## src/rtl/operand_loader.sv

```systemverilog
// rtl/operand_loader.sv - streams (A, B, opcode) triples into the operand/opcode RAM and appends the -1 terminator
// Control is held in reset until the terminator write has completed.
module operand_loader #(
  parameter int DATA_W    = 32,
  parameter int ADDR_W    = 8,
  parameter int OPND_BASE = 0,
  parameter int OP_BASE   = 100,
  parameter int MAX_OPS   = 49
) (
  input  logic              clk,
  input  logic              rst,
  input  logic              start,
  input  logic              in_valid,
  output logic              in_ready,
  input  logic [DATA_W-1:0] in_data,
  input  logic              in_last,
  output logic              wea,
  output logic [ADDR_W-1:0] addra,
  output logic [DATA_W-1:0] dina,
  output logic              ctrl_rst_n,
  output logic              done,
  output logic [5:0]        op_count,
  output logic              err_ovf,
  output logic              err_term
);

  typedef enum logic [2:0] {IDLE, GET_A, GET_B, GET_OP, TERM, DONE} state_t;

  state_t              state_q, state_d;
  logic                wea_q, wea_d;
  logic [ADDR_W-1:0]   addra_q, addra_d;
  logic [DATA_W-1:0]   dina_q, dina_d;
  logic                ctrl_rst_n_q, ctrl_rst_n_d;
  logic                done_q, done_d;
  logic [5:0]          op_count_q, op_count_d;
  logic                err_ovf_q, err_ovf_d;
  logic                err_term_q, err_term_d;

  logic                hs;
  logic                at_limit;
  logic [ADDR_W-1:0]   idx;
  logic [ADDR_W-1:0]   opnd_addr;

  always_ff @(posedge clk) begin
    if (rst) begin
      state_q      <= IDLE;
      wea_q        <= 1'b0;
      addra_q      <= '0;
      dina_q       <= '0;
      ctrl_rst_n_q <= 1'b0;
      done_q       <= 1'b0;
      op_count_q   <= '0;
      err_ovf_q    <= 1'b0;
      err_term_q   <= 1'b0;
    end else begin
      state_q      <= state_d;
      wea_q        <= wea_d;
      addra_q      <= addra_d;
      dina_q       <= dina_d;
      ctrl_rst_n_q <= ctrl_rst_n_d;
      done_q       <= done_d;
      op_count_q   <= op_count_d;
      err_ovf_q    <= err_ovf_d;
      err_term_q   <= err_term_d;
    end
  end

  always_comb begin
    state_d      = state_q;
    wea_d        = 1'b0;
    addra_d      = addra_q;
    dina_d       = dina_q;
    ctrl_rst_n_d = ctrl_rst_n_q;
    done_d       = done_q;
    op_count_d   = op_count_q;
    err_ovf_d    = err_ovf_q;
    err_term_d   = err_term_q;

    in_ready  = (state_q == GET_A) || (state_q == GET_B) || (state_q == GET_OP);
    hs        = in_valid && in_ready;
    at_limit  = (int'(op_count_q) + 1 == MAX_OPS);
    idx       = ADDR_W'(op_count_q);
    opnd_addr = ADDR_W'(OPND_BASE) + (idx << 1);

    case (state_q)
      IDLE, DONE: begin
        if (start) begin
          state_d      = GET_A;
          op_count_d   = '0;
          done_d       = 1'b0;
          ctrl_rst_n_d = 1'b0;
          err_ovf_d    = 1'b0;
          err_term_d   = 1'b0;
        end else if (state_q == DONE) begin
          // Raised one cycle after the terminator write so it is in RAM first
          done_d       = 1'b1;
          ctrl_rst_n_d = 1'b1;
        end
      end
      GET_A, GET_B: begin
        if (hs) begin
          wea_d   = 1'b1;
          addra_d = (state_q == GET_A) ? opnd_addr : opnd_addr + ADDR_W'(1);
          dina_d  = in_data;
          if (in_data == {DATA_W{1'b1}}) err_term_d = 1'b1;
          state_d = (state_q == GET_A) ? GET_B : GET_OP;
        end
      end
      GET_OP: begin
        if (hs) begin
          wea_d      = 1'b1;
          addra_d    = ADDR_W'(OP_BASE) + idx;
          dina_d     = in_data;
          op_count_d = op_count_q + 6'd1;
          if (in_last || at_limit) state_d = TERM;
          else                     state_d = GET_A;
          if (!in_last && at_limit) err_ovf_d = 1'b1;
        end
      end
      TERM: begin
        wea_d   = 1'b1;
        addra_d = opnd_addr;
        dina_d  = {DATA_W{1'b1}};
        state_d = DONE;
      end
      default: state_d = IDLE;
    endcase
  end

  assign wea        = wea_q;
  assign addra      = addra_q;
  assign dina       = dina_q;
  assign ctrl_rst_n = ctrl_rst_n_q;
  assign done       = done_q;
  assign op_count   = op_count_q;
  assign err_ovf    = err_ovf_q;
  assign err_term   = err_term_q;

endmodule

```

## config.mk

```make
export PLATFORM = asap7
export DESIGN_NAME = operand_loader
export DESIGN_NICKNAME = d
export VERILOG_FILES = /design/src/rtl/operand_loader.sv
export SDC_FILE = /design/constraint.sdc
export NUM_CORES = 1
export LEC_CHECK = 0
export BUFFER_PORTS_ARGS = -buffer_cell BUFx2_ASAP7_75t_R
export CAP_MARGIN = 20
export CORE_ASPECT_RATIO = 1.4
export CORE_UTILIZATION = 48
export CORNER = TC
export CTS_BUF_LIST = BUFx8_ASAP7_75t_R BUFx16f_ASAP7_75t_R
export DETAILED_ROUTE_END_ITERATION = 10
export PLACE_DENSITY_LB_ADDON = 0.12
export SYNTH_ARGS = -nofsm -noshare
export SYNTH_HDL_FRONTEND = slang
export SYNTH_SLANG_ARGS = --single-unit
```

## constraint.sdc

```tcl
# times in ps, capacitances in fF
create_clock -name clk -period 230 [get_ports clk]
set_clock_uncertainty 15 [all_clocks]
set_input_delay 34.5 -clock clk [delete_from_list [all_inputs] [get_ports clk]]
set_output_delay 34.5 -clock clk [all_outputs]
set_load 5 [all_outputs]
```

# Word-level counts from Yosys, hierarchy flattened
# Cells that the tools add are included.
# op_classes
add_sub_neg	4
n_eq_ne	13
n_mux	26
reduce_logical	22
# ops
op	n
$pmux 32 s2	1
$eq 32x32->1 const B	1
$mux 32	1
$mux 8	3
$pmux 8 s3	1
$mux 3	4
$mux 6	2
$pmux 3 s4	1
$pmux 6 s2	1
$mux 1	9
$reduce_and 3->1	3
$add 7x1->8 const B	1
$add 7x6->8 const A	1
$ne 2x2->1 const B	4
$reduce_and 4->1	2
$reduce_bool 2->1	4
$add 6x1->7 const B	1
$eq 7x6->1 const B	1
$add 6x1->6 const B	1
$eq 3x2->1 const B	2
$eq 3x3->1 const B	2
$pmux 1 s2	3
$ne 2x1->1 const B	2
$reduce_and 2->1	2
other kinds (8)	12
# totals
ff_bits	53
inputBits	37
elab_cells	73

# Longest topological paths before layout
# Gate-level depths: netlist of run 1.
# depth
depth_word	6
ltp_mapped	7
depth_no_buf	5

# Worst setup path before layout of run 1
# OpenSTA, ideal clock, no wires.
# synth_timing
kind	register to register
from	register state_q[1]
to	register op_count_q[5], in the netlist op_count[5]
setup_time_ps	16.7
arrival_time_ps	220.4
t_required_ps	198.3
setup_slack_ps	-22.2
stages_incl_launch_ff	6
n_path_buf	1
synth_period_minus_slack_ps	252.2
path_cell_list	DFFHQNx1 -> BUFx2 -> OR3x1 -> AO21x1 -> XNOR2x2 -> AND2x2
# synth_between
elab_chain_cells	6
elab_cells_between_ends	14
# synth_rtl
item	line_no	rtl
start, declared	29	state_t state_q, state_d;
start signal, assigned	56	state_q <= state_d;
$eq 3x1->1 or $eq 3x2->1 (tied branches)	79	in_ready = (state_q == GET_A) || (state_q == GET_B) || (state_q == GET_OP);
$logic_or 1x1->1 (2 in series)	79	
$logic_and 1x1->1	80	hs = in_valid && in_ready;
$ne 2x2->1 (no line)	n/a	
$reduce_and 3->1 (no line)	n/a	
end signal, assigned	62	op_count_q <= op_count_d;
end, declared	35	logic [5:0] op_count_q, op_count_d;
# Several ways; a longest one is shown, not always the timed one.
# A chain may end at the register's enable or synchronous reset.

# Final worst setup path of run 1
# layout_timing
from	register state_q[2]
to	register op_count_q[5], in the netlist op_count[5]
# The elaborated chain is that of the path after synthesis.

==> results of run 1 <==
[cell usage in the layout, fill, tap and decap left out, types with 6 or more instances in the layout]
cell and instances:
OA211x2 6, BUFx8 6, AND4x1 10, AND3x1 7
AO21x1 15, DFFHQNx1 52, INVx1 118, BUFx3 41
AO221x1 32, AND2x2 7, BUFx6f 12, OA21x2 11
BUFx2 85, OR3x1 6
[cell families after synthesis]
family / count (synthesis)
AND/OR/NAND/NOR: 56
buffers and inverters: 141
flip-flops: 53
AO/OA/AOI/OAI: 79
XOR/XNOR: 5
[layout make-up]
| type | instances | area share [%] |
|---|---|---|
| clock inverters | 2 | 0.306 |
| repair buffers | 139 | 22.2 |
| clock buffers | 6 | 2.00 |
| flip-flops and latches | 53 | 29.5 |
| inverters | 122 | 10.3 |
| multi-input cells | 140 | 31.4 |
| well taps | 76 | 4.23 |
[through the flow]
stage          cell area (um2)  utilization (%)  std cells  setup WS (ps)
4_1_cts                   51.4             66.7        532          -19.6
6_report                  52.4             68.1        538          -22.4
3_5_place_dp              48.7             63.2        512          -30.0
5_1_grt                   52.4             68.1        538          -25.8
2_1_floorplan             38.5                -        334          -11.4
3_3_place_gp              48.7             63.2        512          -28.5
[flip-flops by register name, indices dropped and copies added (netlist names)]
signal,flops
wea,1
done,1
err_ovf,1
addra,8
dina,32
op_count,6
err_term,1
state_q,3
[routing by layer]
| metal | part of all wire, % | vias up | routed length [um] |
|---|---|---|---|
| M3 | 50 | 193 | 443 |
| M2 | 35 | 1690 | 311 |
| M6 | 0 | 0 | 0 |
| M4 | 9.4 | 60 | 83 |
| M7 | 0 | - | 0 |
| M1 | - | 1316 | - |
| M5 | 5.2 | 2 | 46 |
[power by group]
group          switching, uW  internal [uW]
sequential              11.4            305
combinational            108           88.6
clock                   91.3           92.8
total                    210            487
[critical path, cell delays in order, from the launching register on]
cell and delay [ps]:
DFFHQNx1 64, BUFx3 29, XNOR2x1 27, NAND3x2 32
AO21x1 27, XNOR2x2 35, AND2x2 19
[repair_timing]
action	in CTS	in global routing
gates cloned	1	0
pin swaps	14	13
setup buffers	11	6
hold endpoints to repair	0	1
hold buffers	0	1
setup endpoints to repair	51	56
gates resized for setup	11	12
[worst min path at each step]
stage	start	depth (start not counted)	end	slack, ps
after floorplan	in_last	2	state_q[0]	31
after global routing	in_data[28]	4	dina[28]	9
final	in_data[16]	4	dina[16]	9
after detailed placement	done	1	done	39
after CTS	in_last	3	state_q[0]	0.9
after global placement	done	1	done	39
==> metrics, run 1 <==
outcome=finished with violations; failing checks=negative setup slack; H-tree levels=2; Die Ht=12.6 um; crit start category=register; Mapped Nets=371; IO Pins=89; crit path kind=register to register; grt ovf=0; share of the synthesized area in the top cell type=40.5%; RR Endpoint=op_count[5]; Slew headroom=roughly 68%; post-route ant nets=0; RSZ-0062 raised after global routing=true; clock root cell=BUFx8; CP startpoint=state_q[2]; ys async rst share=0%; crit path DAT=around 280 ps; largest net degree at the start of global routing=40; vias in the first global route=3126; total power=697 uW; PD cells=13300 nW/um2; Final Cycle Share=110%; vias per cell=6.06; Slew Viols, Final=0; max_cap viols=0; wire length per cell=1.64 um; Pre-antenna DRT Iters=4; simple-gate portion of the synthesized area=13.9%; first-pass GRT wire length=1.40 mm; Multi-input gate area=16.5 um2; P&R area growth vs syn=37.3%; drt first-iter violations=100; CTS tree=done; Fin Setup TNS=-702 ps; filler instances=457; WHS=8.81 ps; minimum clock period=252 ps; Seq. cell area=15.5 um2; Peak VDD IR=3.86 mV; diode count=0; M3 Use GR=19.0%; Yosys warning count=1; Final Hold Fails=0; FF-to-FF path depth=6; Final HPWL DP=between 600 and 700 um; Crit Path Max Fanout=6; Worst-Margin Slew=102 ps; worst flop-to-flop path startpoint=state_q[2]; count leader, synth=INVx1; post-synthesis adder-cell area fraction=0%; clock sinks=53; GRT Util Overall=9.07%; residual DRC count=0; Post-Route WL=approximately 890 um; Worst setup endpoint=op_count[5]; Worst Setup Slack, final=-22.4 ps; Final nets=498; xor/xnor cell area share of the yosys netlist=around 2.1%; share of the yosys chip area belonging to registers=around 40%; Initial Utilization=49.6%; Lkg Pwr=0.0507 uW; RePlAce Congestion=around 0.55; IO Port Bufs=88; clock buffer depth=2; Syn Area/Cell=0.114 um2; total core area=77.0 um2; Yosys reg bits=53; WP data required=262 ps; Compound-Gate Fraction of Synth Area=approximately a quarter; M4 Track Usage GR=a little under 3%; ranking of synthesized cells by area=DFFHQNx1 40%, INVx1 14%, AO221x1 12%; clock slew at reported path FFs=20 ps; die area=120 um2; area leader, netlist=DFFHQNx1; share of post-route cells with drive strength above 1=between 40% and 50%; Die Width=9.54 um; Hold Path Class=input pin to register; CTS buffer count=5; fmax=3.96 GHz; row cnt=38; Final Setup Violations=51; Synth Flop Type=DFFHQNx1; largest family of logic cells by synthesized area=compound AO/OA/AOI/OAI gates; M2 usage=18.4%; Commonest cells post-synth=122 x INVx1, 53 x DFFHQNx1, 32 x AO221x1, 15 x AO21x1, 12 x BUFx2; r2r setup slk=-22 ps; grt peak-use layer=M3; Skew-Pair Late Insertion Delay=between 40 and 50 ps; vias post-DR=3261; crit end category=register; Cells after Synth=~330; post-synthesis cell area=between 30 and 40 um2; Yosys cell types=27
No activity file was read; power rests on OpenSTA's default activity.
==> run 2, diff against run 1 <==
--- a/config.mk
+++ b/config.mk
@@ -8,11 +8,12 @@
 export BUFFER_PORTS_ARGS = -buffer_cell BUFx2_ASAP7_75t_R
 export CAP_MARGIN = 20
 export CORE_ASPECT_RATIO = 1.4
-export CORE_UTILIZATION = 48
+export CORE_UTILIZATION = 50
 export CORNER = TC
 export CTS_BUF_LIST = BUFx8_ASAP7_75t_R BUFx16f_ASAP7_75t_R
 export DETAILED_ROUTE_END_ITERATION = 10
 export PLACE_DENSITY_LB_ADDON = 0.12
+export REMOVE_ABC_BUFFERS = 1
 export SYNTH_ARGS = -nofsm -noshare
 export SYNTH_HDL_FRONTEND = slang
 export SYNTH_SLANG_ARGS = --single-unit
==> constraint.sdc (replaced) <==
# times in ps, capacitances in fF
create_clock -name clk -period 240 [get_ports clk]
set_clock_uncertainty 15 [all_clocks]
set_input_delay 36 -clock clk [delete_from_list [all_inputs] [get_ports clk]]
set_output_delay 36 -clock clk [all_outputs]
set_load 5 [all_outputs]
==> metrics, run 2 (synthesis results as in run 1) <==
outcome=finished with violations; failing checks=negative setup slack; crit path kind=register to register; Crit Path Max Fanout=6 (unchanged); clock slew at reported path FFs=20 ps (about the same); vias in the first global route=3112 (-0.45%); GRT Util Overall=9.15% (+0.081 points); die area=116 um2 (-3.3%); slowest stage delay, CP=70 ps (+6 ps); PD cells=12900 nW/um2 (-2.9%); vias per cell=5.97 (-1.4%); RePlAce Congestion=0.546 (-0.91%); Worst-Margin Slew=104 ps (+2.78 ps); Largest register FFs=32 (unchanged); cell area after placement=48.3 um2 (-0.66%); grt ovf=0 (unchanged); total power=664 uW (-4.7%); Slew Viols, Final=0 (unchanged); largest net degree at the start of global routing=40 (unchanged); Die Ht=12.3 um (-1.7%); first-pass GRT wire length=1.38 mm (-1.8%); CP cell instances=BUFx6f, BUFx12f, OR3x1, AO21x1, XNOR2x2, AND2x2; WP data required=265 ps (+3 ps); residual DRC count=0 (unchanged); IO Port Bufs=88 (unchanged); Final Util=70.1% (+2.0 points); post-route ant nets=0 (unchanged); Skew-Pair Late Insertion Delay=50 ps (about the same); H-tree levels=2 (unchanged); clock buffer depth=2 (unchanged); P&R area growth vs syn=34.7%; Final HPWL DP=633 um (-5.0%); RSZ-0062 raised after global routing=true; Pre-antenna DRT Iters=4 (unchanged); crit end category=register; CTS buffer count=5 (unchanged); crit start category=register; minimum clock period=256 ps (+3.24 ps); diode count=0 (unchanged); share of post-route cells with drive strength above 1=39.0% (-2.7 points); Die Width=9.39 um (-1.6%); crit path DAT=280 ps (-4 ps); Lkg Pwr=0.0486 uW (-4.2%); Post-Route WL=852 um (-3.7%); Final Hold Fails=0 (unchanged); clock root cell=BUFx8; Fin Setup TNS=-445 ps (+257 ps); CTS tree=done; Final Setup Violations=48 (-5.9%); Final Cycle Share=106% (-3.2 points); fmax=3.91 GHz (-1.3%); wire length per cell=1.61 um (-2.3%); Slew headroom=67.4% (-0.87 points); max_cap viols=0 (unchanged); row cnt=37 (-2.6%); r2r setup slk=-16 ps (+7 ps); most frequent cells in the layout=122 x INVx1, 87 x BUFx2, 52 x DFFHQNx1, 33 x BUFx3, 32 x AO221x1; crit path max-delay cell type=DFFHQNx2; total core area=73.4 um2 (-4.7%); clock sinks=53 (unchanged); vias post-DR=3166 (-2.9%); Final Cell Area=51.4 um2 (-1.9%); IO Pins=89 (unchanged); Peak VDD IR=3.91 mV (+1.2%); Worst Setup Slack, final=-15.6 ps (+6.76 ps); most common cell after layout, fill and taps aside=INVx1; Initial Utilization=52.0% (+2.5 points); Hold Path Class=input pin to register; Final nets=492 (-1.2%); drt first-iter violations=65 (-35%)
[run 2: cell count changes in the layout (fill, tap and decap cells not counted), sizes merged]
cell  before  now
INV      124  125
BUF      145  138
[run 2: metrics by stage]
step           cells  hold WS [ps]  worst slack (ps)
5_1_grt          530          10.1             -20.4
2_1_floorplan    315          15.7             -91.7
4_1_cts          523          9.80             -17.4
6_report         530          10.5             -15.6
3_3_place_gp     508          37.8             -21.3
3_5_place_dp     508          38.6             -22.2
[run 2: worst paths after layout]
check / to / depth (start not counted) / from
setup / recovery: op_count[5] / 6 / state_q[1]
hold / removal: dina[29] / 4 / in_data[29]
setup reg to reg: op_count[5] / 6 / state_q[1]
hold reg to reg: done / 1 / done
[run 2: layout make-up]
type	count	area [um2]
flip-flops and latches	53	15.5
clock buffers	5	0.875
well taps	74	2.16
repair buffers	133	11.2
fillers	421	21.9
clock inverters	3	0.262
inverters	122	5.34
multi-input cells	140	16.1
[run 2: per-layer routing]
| layer | share of wire, % | vias to the layer above | track usage (%) | wire length (um) |
|---|---|---|---|---|
| M1 | - | 1305 | - | - |
| M2 | 34 | 1618 | 17.9 | 292 |
| M3 | 51 | 187 | 19.7 | 435 |
| M4 | 8.9 | 54 | 2.84 | 76 |
| M5 | 5.6 | 2 | 4.13 | 48 |
| M6 | 0 | 0 | 0 | 0 |
| M7 | 0 | - | 0 | 0 |
[run 2: worst max-delay path, delay by kind of cell (launching register included)]
| family | cells | cell delay (ps) |
|---|---|---|
| AO/OA/AOI/OAI | 1 | 28 |
| buffers and inverters | 2 | 46 |
| flip-flops | 1 | 70 |
| XOR/XNOR | 1 | 29 |
| AND/OR/NAND/NOR | 2 | 57 |
[run 2: power by group]
part           total (uW)  switching (uW)  internal, uW  leakage (uW)
Combinational         192             104          87.8        0.0352
Clock                 170            91.9          78.0       0.00150
Sequential            303            10.7           292        0.0119
Total                 664             206           458        0.0486
[run 2: timing repair]
item,in CTS,in global routing
hold buffers,1,0
endpoints found under the setup margin,13,53
hold endpoints to repair,1,0
gates cloned,1,0
gates resized for setup,13,4
setup buffers,5,7
pin swaps,9,9
==> run 3, diff against run 2 <==
--- a/config.mk
+++ b/config.mk
@@ -14,6 +14,7 @@
 export DETAILED_ROUTE_END_ITERATION = 10
 export PLACE_DENSITY_LB_ADDON = 0.12
 export REMOVE_ABC_BUFFERS = 1
+export SETUP_SLACK_MARGIN = 10.0
 export SYNTH_ARGS = -nofsm -noshare
 export SYNTH_HDL_FRONTEND = slang
 export SYNTH_SLANG_ARGS = --single-unit
==> metrics, run 3 (synthesis results as in run 1) <==
crit end category=register; Final Cell Area=52.1 um2 (+1.3%); clock sinks=53 (unchanged); Skew-Pair Late Insertion Delay=50 ps (about the same); post-route ant nets=0 (unchanged); WP data required=261 ps (-4 ps); diode count=0 (unchanged); Slew headroom=65.6% (-1.8 points); P&R area growth vs syn=36.5%; Final Cycle Share=108% (+1.2 points); Critical Path Most Common Cell=BUFx6f; dpl ws=-22.2 ps (unchanged); crit path DAT=280 ps (about the same); Worst-Margin Slew=110 ps (+5.88 ps); Die Width=9.39 um (unchanged); P_int=462 uW (+0.88%); M2 usage=18.6% (+0.71 points); share of post-route cells with drive strength above 1=40.6% (+1.5 points); crit path kind=register to register; M3 Use GR=19.8% (+0.13 points); fmax=3.87 GHz (-1.1%); Slew Viols, Final=0 (unchanged); RePlAce Congestion=0.546 (unchanged); clock slew at reported path FFs=20 ps (about the same); Crit Path Max Fanout=7 (+1); grt ovf=0 (unchanged); Comb pwr share=29.5% (+0.7 points); Sw Pwr=208 uW (+0.66%); Final Hold Fails=0 (unchanged); row cnt=37 (unchanged); Seq pwr share=45.2% (-0.4 points); vias post-DR=3161 (-0.16%); grt peak-use layer=M3; clock buffer depth=2 (unchanged); CTS tree=done; clock root cell=BUFx8; DR WL M4=77 um (+1.3%); CTS buffer count=5 (unchanged); Post-Route WL=865 um (+1.5%); failing checks=negative setup slack; crit start category=register; wire length per cell=1.63 um (+1.5%); Final nets=492 (unchanged); Final HPWL DP=633 um (unchanged); max_cap viols=0 (unchanged); M3 wire length=436 um (+0.23%); residual DRC count=0 (unchanged); slowest stage delay, CP=70 ps (about the same); die area=116 um2 (unchanged); Peak VDD IR=3.99 mV (+2.0%); cell area after placement=48.3 um2 (unchanged); GRT Util Overall=9.32% (+0.17 points); Lkg Pwr=0.0504 uW (+3.7%); Hold Path Class=input pin to register; Worst Setup Slack, final=-18.6 ps (-2.97 ps); largest net degree at the start of global routing=40 (unchanged); vias in the first global route=3141 (+0.93%); IO Port Bufs=88 (unchanged); outcome=finished with violations; drt first-iter violations=63 (-3.1%); most common cell after layout, fill and taps aside=INVx1; Clk pwr share=25.3% (-0.3 points); RSZ-0062 raised after global routing=true; Pre-antenna DRT Iters=4 (unchanged); most frequent cells in the layout=119 x INVx1, 84 x BUFx2, 52 x DFFHQNx1, 32 x AO221x1, 29 x BUFx3; WHS=10.7 ps (+0.268 ps); total core area=73.4 um2 (unchanged); Largest register FFs=32 (unchanged); Final Setup Violations=48 (unchanged); wire length on M2=301 um (+3.1%); vias per cell=5.96 (-0.16%); Die Ht=12.3 um (unchanged); IO Pins=89 (unchanged); Initial Utilization=52.0% (unchanged); M4 Track Usage GR=2.84% (unchanged); filler instances=419 (-0.48%); PD cells=12800 nW/um2 (-0.51%); H-tree levels=2 (unchanged); crit path max-delay cell type=DFFHQNx2; minimum clock period=259 ps (+2.97 ps); Sw Ratio=31.0% (-0.046 points); CP cell instances=BUFx6f, AO21x1, OA21x2, BUFx6f, OR3x1, AOI21x1; first-pass GRT wire length=1.41 mm (+2.1%)
## run 3: layout make-up
| cell class | instances | area, um2 | share of cell area (%) |
|---|---|---|---|
| clock buffer | 5 | 0.875 | 1.68 |
| clock inverter | 3 | 0.262 | 0.503 |
| inverter | 122 | 5.38 | 10.3 |
| multi-input combinational | 140 | 16.3 | 31.3 |
| sequential | 53 | 15.5 | 29.7 |
| tap | 74 | 2.16 | 4.14 |
| timing repair buffer | 133 | 11.7 | 22.4 |
## run 3: worst paths after layout
kind / start / to / slack, ps / cells after the start
worst min register to register: done / done / 38 / 1
worst min-delay path: in_data[29] / dina[29] / 11 / 4
worst max register to register: state_q[1] / addra[7] / -19 / 6
worst max-delay path: state_q[1] / addra[7] / -19 / 6
## run 3: layer usage
metal	part of all wire [%]	vias up
M2	35	1622
M6	0	0
M3	50	185
M1	-	1304
M7	0	-
M5	5.7	0
M4	8.9	50
## run 3: per-stage QoR
step | cells | total power (uW) | TNS, ps | utilization [%]
6_report | 530 | 670 | -588 | 71.0
5_1_grt | 530 | 691 | -857 | 71.0
4_1_cts | 525 | 666 | -539 | 69.8
3_5_place_dp | 508 | 486 | -86.9 | 65.9
3_3_place_gp | 508 | 486 | -72.0 | 65.9
2_1_floorplan | 315 | 419 | -3287 | -
## run 3: worst max-delay path: cells and delay by family (launching register included)
kind                   cells  cell delay, ps
AOI/OAI and AO/OA          3              73
buffers and inverters      2              55
and+or+nand+nor            1              29
DFF                        1              70
## run 3: power by group through the flow
stage          combinational, uW  clock, uW  sequential, uW
2_1_floorplan                103          0             315
3_3_place_gp                 173          0             313
4_1_cts                      190        172             303
3_5_place_dp                 173          0             313
5_1_grt                      206        181             304
6_report                     197        170             303
## run 3: timing repair
item,4_1_cts,5_1_grt
resized for setup,29,9
hold buffers,1,0
hold endpoints to repair,1,0
pin swaps,10,14
setup buffers,6,6
endpoints found under the setup margin,52,55
cloned,2,0
